### src/rtl/piso_serializer.sv
// piso_serializer: parallel-in / serial-out word serializer, MSB first.
// A word is accepted on load_valid & load_ready. It is shifted out on Data,
// one bit per clock, with Data_valid high. done pulses with the last frame bit.
// A word accepted during the final bit cycle starts the next frame with no gap.
// Optional feature: define PISO_PARITY_EN to append an even-parity bit
// (XOR of the captured word) after the LSB, giving WIDTH+1 bit frames.
module piso_serializer #(
  parameter int WIDTH = 8
) (
  input  logic             clk,
  input  logic             rst_n,
  input  logic [WIDTH-1:0] load_data,
  input  logic             load_valid,
  output logic             load_ready,
  output logic             Data,
  output logic             Data_valid,
  output logic             done
);

  localparam int            CW         = $clog2(WIDTH + 1);
  localparam logic [CW-1:0] LAST_IDX   = CW'(WIDTH - 1);
  localparam logic [CW-1:0] PENULT_IDX = CW'(WIDTH - 2);

`ifdef PISO_PARITY_EN
  typedef enum logic [1:0] {IDLE, SHIFT, PARITY} state_t;
`else
  typedef enum logic [1:0] {IDLE, SHIFT} state_t;
`endif

  state_t           state;
  logic [CW-1:0]    cnt;
  logic [WIDTH-1:0] sreg;
  logic             accept;
`ifdef PISO_PARITY_EN
  logic             par;
`endif

  // Ready while idle and in the final bit cycle of a frame (back-to-back loads).
  always_comb begin
    load_ready = 1'b0;
    case (state)
      IDLE:    load_ready = 1'b1;
`ifdef PISO_PARITY_EN
      SHIFT:   load_ready = 1'b0;
      PARITY:  load_ready = 1'b1;
`else
      SHIFT:   load_ready = (cnt == LAST_IDX);
`endif
      default: load_ready = 1'b0;
    endcase
  end

  assign accept = load_valid & load_ready;

  // Frame FSM: cnt is the index of the bit currently on Data. The MSB goes
  // straight to Data on acceptance, so sreg keeps the word pre-shifted by one
  // and its top bit is always the next bit to send.
  always_ff @(posedge clk or negedge rst_n) begin
    if (!rst_n) begin
      state      <= IDLE;
      cnt        <= '0;
      sreg       <= '0;
      Data       <= 1'b0;
      Data_valid <= 1'b0;
      done       <= 1'b0;
`ifdef PISO_PARITY_EN
      par        <= 1'b0;
`endif
    end else if (accept) begin
      state      <= SHIFT;
      cnt        <= '0;
      sreg       <= {load_data[WIDTH-2:0], 1'b0};
      Data       <= load_data[WIDTH-1];
      Data_valid <= 1'b1;
      done       <= 1'b0;
`ifdef PISO_PARITY_EN
      par        <= ^load_data;
`endif
    end else begin
      case (state)
        SHIFT: begin
          if (cnt == LAST_IDX) begin
`ifdef PISO_PARITY_EN
            state      <= PARITY;
            Data       <= par;
            Data_valid <= 1'b1;
            done       <= 1'b1;
`else
            state      <= IDLE;
            Data       <= 1'b0;
            Data_valid <= 1'b0;
            done       <= 1'b0;
`endif
          end else begin
            cnt        <= cnt + CW'(1);
            sreg       <= {sreg[WIDTH-2:0], 1'b0};
            Data       <= sreg[WIDTH-1];
            Data_valid <= 1'b1;
`ifdef PISO_PARITY_EN
            done       <= 1'b0;
`else
            done       <= (cnt == PENULT_IDX);
`endif
          end
        end
`ifdef PISO_PARITY_EN
        PARITY: begin
          state      <= IDLE;
          Data       <= 1'b0;
          Data_valid <= 1'b0;
          done       <= 1'b0;
        end
`endif
        default: begin
          state      <= IDLE;
          Data       <= 1'b0;
          Data_valid <= 1'b0;
          done       <= 1'b0;
        end
      endcase
    end
  end

endmodule

### config.mk
export PLATFORM = asap7
export DESIGN_NAME = piso_serializer
export DESIGN_NICKNAME = d
export VERILOG_FILES = /design/src/rtl/piso_serializer.sv
export SDC_FILE = /design/constraint.sdc
export NUM_CORES = 1
export LEC_CHECK = 0
export BUFFER_PORTS_ARGS = -buffer_cell BUFx2_ASAP7_75t_R
export CORE_UTILIZATION = 45
export CORNER = TC
export CTS_CLUSTER_SIZE = 12
export DETAILED_ROUTE_END_ITERATION = 12
export PLACE_DENSITY = 0.7
export SETUP_SLACK_MARGIN = 50.0
export SLEW_MARGIN = 20
export SYNTH_ARGS = -nofsm -noshare
export SYNTH_HDL_FRONTEND = slang
export SYNTH_SLANG_ARGS = --single-unit
### constraint.sdc
# times in ps, capacitances in fF
create_clock -name clk -period 220 [get_ports clk]
set_input_delay 55 -clock clk [delete_from_list [all_inputs] [get_ports clk]]
set_output_delay 55 -clock clk [all_outputs]
set_load 5 [all_outputs]
Word-level counts from Yosys, hierarchy flattened
Cells that the tools add are included.
{"block": "word_totals", "wordCells": 35, "input_bits": 11, "output_inout_bits": 4, "reg_bits": 17}
{"block": "classes", "n_eq_ne": 5, "n_addsub": 1, "n_reduce_logical": 3, "mux": 19, "bitwise": 1}
{"cell": "2-to-1 mux 8 bit", "n": 3}
{"cell": "2-to-1 mux 4 bit", "n": 3}
{"cell": "2-to-1 mux 1 bit", "n": 9}
{"cell": "equality test 4 x 3 -> 1 bit, second input constant", "n": 2}
{"cell": "2-to-1 mux 2 bit", "n": 3}
{"cell": "adder 4 x 1 -> 4 bit, second input constant", "n": 1}
{"cell": "inequality test 3 bit, second input constant", "n": 1}
{"cell": "equality test 2 x 1 -> 1 bit, second input constant", "n": 1}
{"cell": "logical NOT 2 bit", "n": 1}
{"cell": "inequality test 2 bit, second input constant", "n": 1}
{"cell": "case mux 1 bit (2 select lines)", "n": 1}
{"cell": "AND reduction 2 bit", "n": 1}
{"cell": "nonzero test 2 bit", "n": 1}
{"cell": "AND 1 bit", "n": 1}

Longest topological paths before layout
Gate-level depths: netlist (run 1).
{"block": "depth", "word_depth": 5, "depth_mapped": 8, "mapped_depth_nobuf": 5}

Worst setup path before layout (run 1)
No wires, ideal clock.
{"block": "synth_path", "path_kind": "register to register", "startpoint": "reg cnt[1]", "endpoint": "reg sreg[3]", "synth_period_minus_slack_ps": 252.0, "arrival_time_ps": 228.6, "required_time_ps": 196.6, "setup_time_ps": 23.4, "path_slack_ps": -32.0, "path_buffers": 2, "path_stages_with_launch": 8, "cell_sequence": "DFFASRHQNx1 -> OR2x6 -> OA31x2 -> BUFx12f -> INVx5 -> BUFx12f -> OA211x2 -> AOI21x1"}
{"block": "synth_via", "elab_chain_cells": 5, "word_cells_on_any_way": 7, "classes_between": "2 x eq/ne; 2 x mux; 1 x bitwise; 2 x reduce/logical"}
{"item": "start: declaration", "line": "31", "text": "logic [CW-1:0] cnt;"}
{"item": "start signal: assignment", "line": "95", "text": "cnt <= cnt + CW'(1);"}
{"item": "equality test 4 x 3 -> 1 bit (*)", "line": "47", "text": "SHIFT: load_ready = (cnt == LAST_IDX);"}
{"item": "case mux 1 bit (2 select lines) (*)", "line": "41", "text": "case (state)"}
{"item": "named net load_ready", "line": "14", "text": "output logic load_ready,"}
{"item": "AND 1 bit (*)", "line": "53", "text": "assign accept = load_valid & load_ready;"}
{"item": "inequality test 2 bit (no line) or nonzero test 2 bit (tied branches)"}
{"item": "AND reduction 2 bit (no line)"}
{"item": "end signal: assignment", "line": "72", "text": "sreg <= {load_data[WIDTH-2:0], 1'b0};"}
{"item": "end signal: assignment", "line": "96", "text": "sreg <= {sreg[WIDTH-2:0], 1'b0};"}
{"item": "end: declaration", "line": "32", "text": "logic [WIDTH-1:0] sreg;"}
Mark *: on every way through the listed nets, which the timed path passes. The rest lies on a longest branch.
A chain may end at the register's enable or synchronous reset.

Final worst setup path (run 1)
{"block": "layout_path", "startpoint": "reg cnt[1]", "endpoint": "out load_ready"}
{"block": "layout_via", "elab_chain_cells": 2}
{"item": "equality test 4 x 3 -> 1 bit", "line": "47"}
{"item": "case mux 1 bit (2 select lines)", "line": "41"}
{"item": "end: declaration", "line": "14"}
No other way between the ends.

==> impl_metrics.json, run 1 <==
{
  "ys_seq_elements": 15,
  "fmax_mhz": 3869,
  "io_pins": 15,
  "stdcell_count": 150,
  "avgSynthCellArea_um2": 0.1616,
  "min_path_type": "input port to asynchronous set/reset pin",
  "via_per_inst": 5.327,
  "netlist.area_leader.share_pct": 50.26,
  "slew_viol_final": 0,
  "rows": 18,
  "worst_slack_ps": -38.49,
  "skew_ps": 3.025,
  "num_vias": 799,
  "cts_num_sinks": 15,
  "placed_cells_incl_taps": 136,
  "synth_area_leaders": "DFFASRHQNx1 50%, OA211x2 8.2%, NAND2x1 7.0%",
  "design_area_um2": 15.48,
  "synth_cells": 70,
  "worst_slew_pin_slew_ps": 65.62,
  "drcViolationCount": 0,
  "pwr_density_cell_nw_per_um2": 29650,
  "globalRouteOverflowTotal": 0,
  "hold_viol_final": 0,
  "numCtsBuffers": 3,
  "grtUsageTotal_pct": 5.138,
  "final_antenna_net_count": 0,
  "grt-busiest-layer": "M3",
  "run_status": "finished with violations",
  "period_share_pct": 117.5,
  "use_m2_pct": 10.22,
  "clk_path_buf_depth": 2,
  "grt_pass1_wl_um": 323,
  "htree_levels": 1,
  "path_class": "register to output port",
  "use_m3_pct": 10.34,
  "die_w_um": 7.014,
  "fillers": 132,
  "p_leak_nw": 11.78,
  "violations": "negative setup slack",
  "clk_latency_ps": 43,
  "yosysTopAreaCell": "DFFASRHQNx1",
  "yosys_warnings": 1,
  "cts_tree": "done",
  "grt_max_degree": 16,
  "root_buffer": "BUFx2",
  "hpwlAfterDp_um": 138.6,
  "place_ws_ps": 0.3164,
  "ys.flop_type": "DFFASRHQNx1",
  "relSlewSlack_pct": 79.49,
  "crit_fanout": 2,
  "placed_cell_area_um2": 13.82,
  "core_um2": 24.14,
  "path_clk_slew_ps": 28,
  "maxCapViolations": 0,
  "dieHeight_um": 7.014,
  "critPathLaunchType": "register",
  "drt_wl_total_um": 189,
  "area_growth_pct": 36.86,
  "start_util_pct": 46.86,
  "m4_usage_pct": 1.938,
  "max-vdd-ir-drop_v": 0.01344,
  "drtIter0Drc": 22,
  "diodes": 0,
  "setup_viol_count_final": 11,
  "wl_per_cell_um": 1.260,
  "critPathCaptureType": "output port",
  "drive_above_1_share_pct": 47.37,
  "io_buffer_count": 14,
  "synth_commonest_cells": "15 x DFFASRHQNx1, 9 x NAND2x1, 8 x INVx1, 8 x OA211x2, 6 x AOI21x1",
  "finalPower_mw": 0.4591,
  "synth.most_common_cell": "DFFASRHQNx1",
  "synthArstFlopShare_pct": 100.0,
  "fp.dieArea_um2": 49.20,
  "synth-seq-area-share_pct": 50.26,
  "drt_first_pass_iters": 2,
  "arrival_ps": 203,
  "cp.required_ps": 165,
  "final_nets": 126,
  "synth_cell_type_count": 23,
  "gp_congestion": 0.4683,
  "synth_area_um2": 11.31,
  "grt_pass1_vias": 790,
  "rsz0062_at_grt": "yes",
  "post-route-min-period_ps": 258.5
}
-- layer usage --
metal	wire, µm	up-vias
M1	-	305
M2	65	437
M3	98	44
M4	15	13
M5	9	0
M6	0	0
M7	0	-
-- area by class of cell --
class	count	area [µm²]	area share, %
tie	15	0.6561	4.237
clock buffer	4	0.4228	2.731
sequential	15	5.686	36.72
inverter	10	0.5540	3.578
multi-input combinational	39	4.257	27.50
tap	36	1.050	6.780
timing repair buffer	31	2.858	18.46
-- worst paths after layout --
kind,start,endpoint,slack (ps),cells past startpoint
worst min-delay path,rst_n,sreg[7],10,1
min in group clk,load_data[0],sreg[1],39,2
max in group asynchronous,rst_n,sreg[3],190,1
worst max-delay path,cnt[1],load_ready,-38,4
worst min register to register,sreg[4],sreg[5],56,1
worst max register to register,cnt[0],sreg[4],-20,7
-- power breakdown --
| part | switching (mW) | internal [mW] |
|---|---|---|
| registers | 0.0210 | 0.124 |
| clock network | 0.0265 | 0.0330 |
| logic | 0.114 | 0.141 |
| total | 0.162 | 0.297 |
-- state kept, by name, summed over array words and instances (netlist names) --
| signal | cells |
|---|---|
| done | 1 |
| state | 1 |
| cnt | 4 |
| Data | 1 |
| sreg | 7 |
| Data_valid | 1 |
-- cell families (layout without fill, tap and decap cells) --
logic type,Yosys count,count (layout),synth area share (%)
buffers and inverters,15,45,11.73
AND/OR/NAND/NOR,17,17,14.95
flip-flops,15,15,50.26
other,1,15,0.3866
AO/OA/AOI/OAI,22,22,22.68
-- timing repair --
item                       in CTS  in global routing
setup endpoints to repair      17                 19
gates resized for setup         7                  6
setup buffers                   5                  5
hold buffers                    0                  0
pin swaps                       4                  1
-- worst max-delay path, stage by stage (launching register included) --
cell	delay [ps]
DFFASRHQNx1	69
OR2x6	32
OA31x2	30
INVx5	10
BUFx6f	18
-- placed cells by master, fill, tap and decap left out, types with 2 or more instances in the layout --
cell type    instances
BUFx3               16
DFFASRHQNx1         15
TIEHIx1             15
BUFx2               13
NAND2x1              9
OA211x2              8
INVx1                6
AOI21x1              6
BUFx6f               5
INVx2                2
AND3x1               2
OAI21x1              2
OA21x2               2
AO21x1               2
-- metrics by stage --
| step | setup TNS (ps) | util [%] | hold WS, ps |
|---|---|---|---|
| 2_1_floorplan | -230.4 | - | 33.84 |
| 3_3_place_gp | 0 | 57.25 | 56.90 |
| 3_5_place_dp | 0 | 57.25 | 56.77 |
| 4_1_cts | -84.34 | 61.41 | 11.00 |
| 5_1_grt | -264.3 | 64.13 | 9.551 |
| 6_report | -199.0 | 64.13 | 10.37 |
(Power assumes the default switching activity.)
==> run 2, diff against run 1 <==
--- a/config.mk
+++ b/config.mk
@@ -9,4 +9,5 @@
 export CORE_UTILIZATION = 45
 export CORNER = TC
+export CTS_CLUSTER_DIAMETER = 15
 export CTS_CLUSTER_SIZE = 12
 export DETAILED_ROUTE_END_ITERATION = 12
==> constraint.sdc (replaced) <==
# times in ps, capacitances in fF
create_clock -name clk -period 220 [get_ports clk]
set_input_delay 44 -clock clk [delete_from_list [all_inputs] [get_ports clk]]
set_output_delay 44 -clock clk [all_outputs]
set_load 5 [all_outputs]
==> run 2 against run 1 <==
- the run still ends with negative setup slack unresolved
- sequential share of layout area rose by 2.4 points
- via count fell by 7.6%
- highest routed layer unchanged
- cell count down 4.7%
- flip-flop and latch count unchanged
- global-route usage decreased by 0.090 points
- clock-buffer cell count did not move
- fmax increased by 3.7%
- largest power group unchanged
- critical path type unchanged
- sequential power about the same
- final area shrank 6.1%
==> impl_metrics.json, run 2 (synthesis gave the netlist of run 1 again) <==
{
  "hpwlAfterDp_um": 137.2,
  "violations": "negative setup slack",
  "critPathLaunchType": "register",
  "cp.required_ps": 176,
  "drt_first_pass_iters": 2,
  "period_share_pct": 113.3,
  "relSlewSlack_pct": 79.45,
  "die_w_um": 7.014,
  "p_leak_nw": 9.988,
  "grt_max_degree": 16,
  "clk_path_buf_depth": 2,
  "io_buffer_count": 14,
  "cts_num_sinks": 15,
  "grt_pass1_wl_um": 322,
  "rows": 18,
  "numCtsBuffers": 3,
  "via_per_inst": 5.161,
  "cp_slowest_stage_delay_ps": 69,
  "layout_common_cells": "15 x DFFASRHQNx1, 15 x TIEHIx1, 14 x BUFx2",
  "drcViolationCount": 0,
  "start_util_pct": 46.86,
  "critPathCaptureType": "output port",
  "final_nets": 119,
  "final_util_pct": 60.21,
  "pwr_density_cell_nw_per_um2": 27960,
  "design_area_um2": 14.54,
  "slew_viol_final": 0,
  "setup_viol_count_final": 7,
  "core_um2": 24.14,
  "min_path_type": "input port to asynchronous set/reset pin",
  "wl_per_cell_um": 1.308,
  "diodes": 0,
  "worst_slew_pin_slew_ps": 65.76,
  "path_class": "register to output port",
  "num_vias": 738,
  "fillers": 136,
  "globalRouteOverflowTotal": 0,
  "rsz0062_at_grt": "yes",
  "skew_ps": 3.349,
  "crit_fanout": 4,
  "post-route-min-period_ps": 249.4,
  "slowest_stage": "DFFASRHQNx1",
  "placed_cell_area_um2": 13.63,
  "drt_wl_total_um": 187,
  "root_buffer": "BUFx2",
  "cp_cell_sequence": "OR2x6, OA31x2, INVx5, BUFx6f",
  "area_growth_pct": 28.48,
  "place_ws_ps": 1.474,
  "drive_above_1_share_pct": 42.99,
  "maxCapViolations": 0,
  "hold_buffers": 0,
  "cts_tree": "done",
  "final_antenna_net_count": 0,
  "multiInputGateArea_um2": 4.257,
  "regMostFlops": "sreg",
  "worst_slack_ps": -29.37,
  "clk_latency_ps": 42,
  "io_pins": 15,
  "htree_levels": 1,
  "arrival_ps": 205,
  "largest_reg_flops": 7,
  "fp.dieArea_um2": 49.20,
  "hold_viol_final": 0,
  "run_status": "finished with violations",
  "max-vdd-ir-drop_v": 0.01150,
  "fmax_mhz": 4010,
  "area.sequential_um2": 5.686,
  "gp_congestion": 0.4935,
  "grtUsageTotal_pct": 5.048,
  "dieHeight_um": 7.014,
  "drtIter0Drc": 11,
  "grt_pass1_vias": 778,
  "path_clk_slew_ps": 27,
  "reg_top3": "sreg (7), cnt (4)"
}
## run 2: changes by cell type in the layout (fill, tap and decap cells not counted), sizes merged
cell,previous run,this run
BUF,35,28
## run 2: per-layer routing
layer  global-route usage [%]  wire length, µm  up-vias
M7                          0                0        -
M6                          0                0        0
M5                      1.120                5        0
M4                      2.359               17        9
M3                      11.37              101       38
M2                      9.660               61      400
M1                          -                -      291
## run 2: timing repair
action,CTS,global route
endpoints found under the setup margin,16,17
gates resized for setup,8,0
setup buffers,5,0
pin swaps,1,3
## run 2: path summary, 6_finish.rpt
kind | startpoint | endpoint | slack (ps) | cells past startpoint
setup / recovery | cnt[1] | load_ready | -29 | 4
hold / removal | rst_n | sreg[6] | 2 | 1
setup reg to reg | cnt[0] | sreg[6] | -27 | 7
hold reg to reg | sreg[4] | sreg[5] | 56 | 1
max in group asynchronous | rst_n | sreg[1] | 198 | 1
min in group clk | load_data[0] | sreg[1] | 30 | 2
## run 2: report_power, final
group / switching, mW / internal, mW / total [mW]
Combinational: 0.105 / 0.111 / 0.216
Sequential: 0.0230 / 0.124 / 0.147
Clock: 0.0247 / 0.0185 / 0.0432
Total: 0.153 / 0.254 / 0.406
## run 2: critical path, delay by kind of cell, from the launching register on
family,cells,cell delay [ps]
flip-flops,1,69
AND/OR/NAND/NOR,1,33
AO/OA/AOI/OAI,1,30
buffers and inverters,2,30
## run 2: stage by stage
| step | total power, mW | hold WS, ps | setup TNS (ps) | instances |
|---|---|---|---|---|
| 2_1_floorplan | 0.3254 | 22.84 | -219.8 | 84 |
| 3_3_place_gp | 0.3304 | 52.93 | 0 | 134 |
| 3_5_place_dp | 0.3330 | 53.09 | 0 | 134 |
| 4_1_cts | 0.4070 | 2.418 | -107.5 | 143 |
| 5_1_grt | 0.4212 | 1.892 | -166.7 | 143 |
| 6_report | 0.4065 | 1.579 | -126.1 | 143 |
## run 2: layout make-up
class / instances / area share, %
Sequential cell: 15 / 39.12
Multi-Input combinational cell: 39 / 29.29
Timing Repair Buffer: 24 / 14.24
Tap cell: 36 / 7.222
Tie cell: 15 / 4.514
Inverter: 10 / 3.611
Clock buffer: 4 / 2.006
==> run 3, diff against run 2 <==
Settings changed: CORE_ASPECT_RATIO set to 1.1, CTS_BUF_LIST set to BUFx4_ASAP7_75t_R BUFx8_ASAP7_75t_R, SETUP_SLACK_MARGIN 50.0 to 15.0.
==> run 3 against run 2 <==
- the flow still finishes with violations (negative setup slack)
- cell count up 3.5%
- non-clock buffer count increased by 3
- die area about the same
- fmax barely moved
- utilization grew 1.2 points
- hold slack better by 11 ps
==> impl_metrics.json, run 3 (synthesis gave the netlist of run 1 again) <==
{
  "drt_wl_total_um": 175,
  "hold_viol_final": 0,
  "maxCapViolations": 0,
  "area.sequential_um2": 5.686,
  "root_buffer": "BUFx4",
  "placed_cells_incl_taps": 138,
  "grt_max_degree": 16,
  "pwr_density_cell_nw_per_um2": 28110,
  "run_status": "finished with violations",
  "multiInputGateArea_um2": 4.257,
  "setup_viol_count_final": 8,
  "worst_slack_ps": -29.18,
  "min_path_type": "input port to asynchronous set/reset pin",
  "skew_ps": 2.043,
  "die_w_um": 6.780,
  "grtUsageTotal_pct": 4.502,
  "holdWs_ps": 13.00,
  "worst_slew_pin_slew_ps": 65.08,
  "core_um2": 24.38,
  "hpwlAfterDp_um": 136.2,
  "fmax_mhz": 4013,
  "final_antenna_net_count": 0,
  "final_nets": 122,
  "critPathLaunchType": "register",
  "relSlewSlack_pct": 79.66,
  "place_ws_ps": 4.060,
  "drtIter0Drc": 13,
  "drcViolationCount": 0,
  "stdcell_count": 148,
  "layout_common_cells": "15 x DFFASRHQNx1, 15 x TIEHIx1, 14 x BUFx2",
  "start_util_pct": 46.41,
  "path_clk_slew_ps": 19,
  "numCtsBuffers": 3,
  "reg2reg_setup_slack_ps": -14,
  "io_buffer_count": 14,
  "placed_cell_area_um2": 13.85,
  "period_share_pct": 113.3,
  "regMostFlops": "sreg",
  "drt_first_pass_iters": 2,
  "clk_latency_ps": 49,
  "rsz0062_at_grt": "yes",
  "crit_fanout": 2,
  "arrival_ps": 205,
  "cts_tree": "done",
  "drive_above_1_share_pct": 43.64,
  "cp.required_ps": 176,
  "dieHeight_um": 7.258,
  "rows": 19,
  "cts_num_sinks": 15,
  "gp_congestion": 0.4705,
  "area_growth_pct": 32.22,
  "via_per_inst": 5.101,
  "io_pins": 15,
  "num_vias": 755,
  "htree_levels": 1,
  "design_area_um2": 14.96,
  "globalRouteOverflowTotal": 0,
  "slew_viol_final": 0,
  "clk_path_buf_depth": 2,
  "wl_per_cell_um": 1.182,
  "violations": "negative setup slack",
  "largest_reg_flops": 7,
  "max-vdd-ir-drop_v": 0.01532,
  "post-route-min-period_ps": 249.2,
  "critPathCaptureType": "output port",
  "grt_pass1_wl_um": 275,
  "diodes": 0,
  "p_leak_nw": 10.59,
  "path_class": "register to output port",
  "reg_top3": "sreg (7), cnt (4)",
  "grt_pass1_vias": 713,
  "fp.dieArea_um2": 49.21,
  "fillers": 139
}
## run 3: worst max-delay path, cell delays in order, from the launching register on
cell and delay (ps):
DFFASRHQNx1 65, OR2x6 32, OA31x2 30, INVx5 10, BUFx6f 18
## run 3: layer usage
layer / track usage, % / routed length [µm] / vias up
M4: 2.147 / 16 / 9
M5: 1.254 / 5 / 0
M7: 0 / 0 / -
M3: 9.993 / 94 / 37
M6: 0 / 0 / 0
M1: - / - / 297
M2: 8.507 / 58 / 412
## run 3: path summary, 6_finish.rpt
path                              startpoint         end  cells after the start
worst min register to register       sreg[4]     sreg[5]                      1
worst max register to register        cnt[3]     sreg[2]                      6
worst max-delay path                  cnt[1]  load_ready                      4
worst min-delay path                   rst_n        Data                      2
min in group clk                load_data[0]     sreg[1]                      2
max in group asynchronous              rst_n      cnt[3]                      2
## run 3: through the flow
step	power (mW)	setup TNS (ps)	util, %
after floorplan	0.3253	-221.0	-
after global placement	0.3308	0	56.82
after detailed placement	0.3332	0	56.82
after CTS	0.3993	-111.4	59.45
after global routing	0.4338	-151.6	61.36
final	0.4205	-112.6	61.36
## run 3: repair_timing
action | in CTS | in global routing
gates resized for setup | 3 | 2
hold endpoints to repair | 15 | 0
hold buffers | 1 | 0
setup endpoints to repair | 8 | 11
setup buffers | 1 | 4
pin swaps | 1 | 1
## run 3: cell type report
type | instances | area share (%)
inverter | 10 | 3.411
timing repair buffer | 27 | 15.59
multi-input combinational | 39 | 28.46
clock buffer | 4 | 2.729
sequential | 15 | 38.01
tap | 38 | 7.407
tie | 15 | 4.386
## run 3: where the power goes
group	leakage (nW)	internal (mW)	switching (mW)
clock network	0.477	0.0326	0.0245
logic	7.54	0.113	0.103
registers	2.58	0.124	0.0226
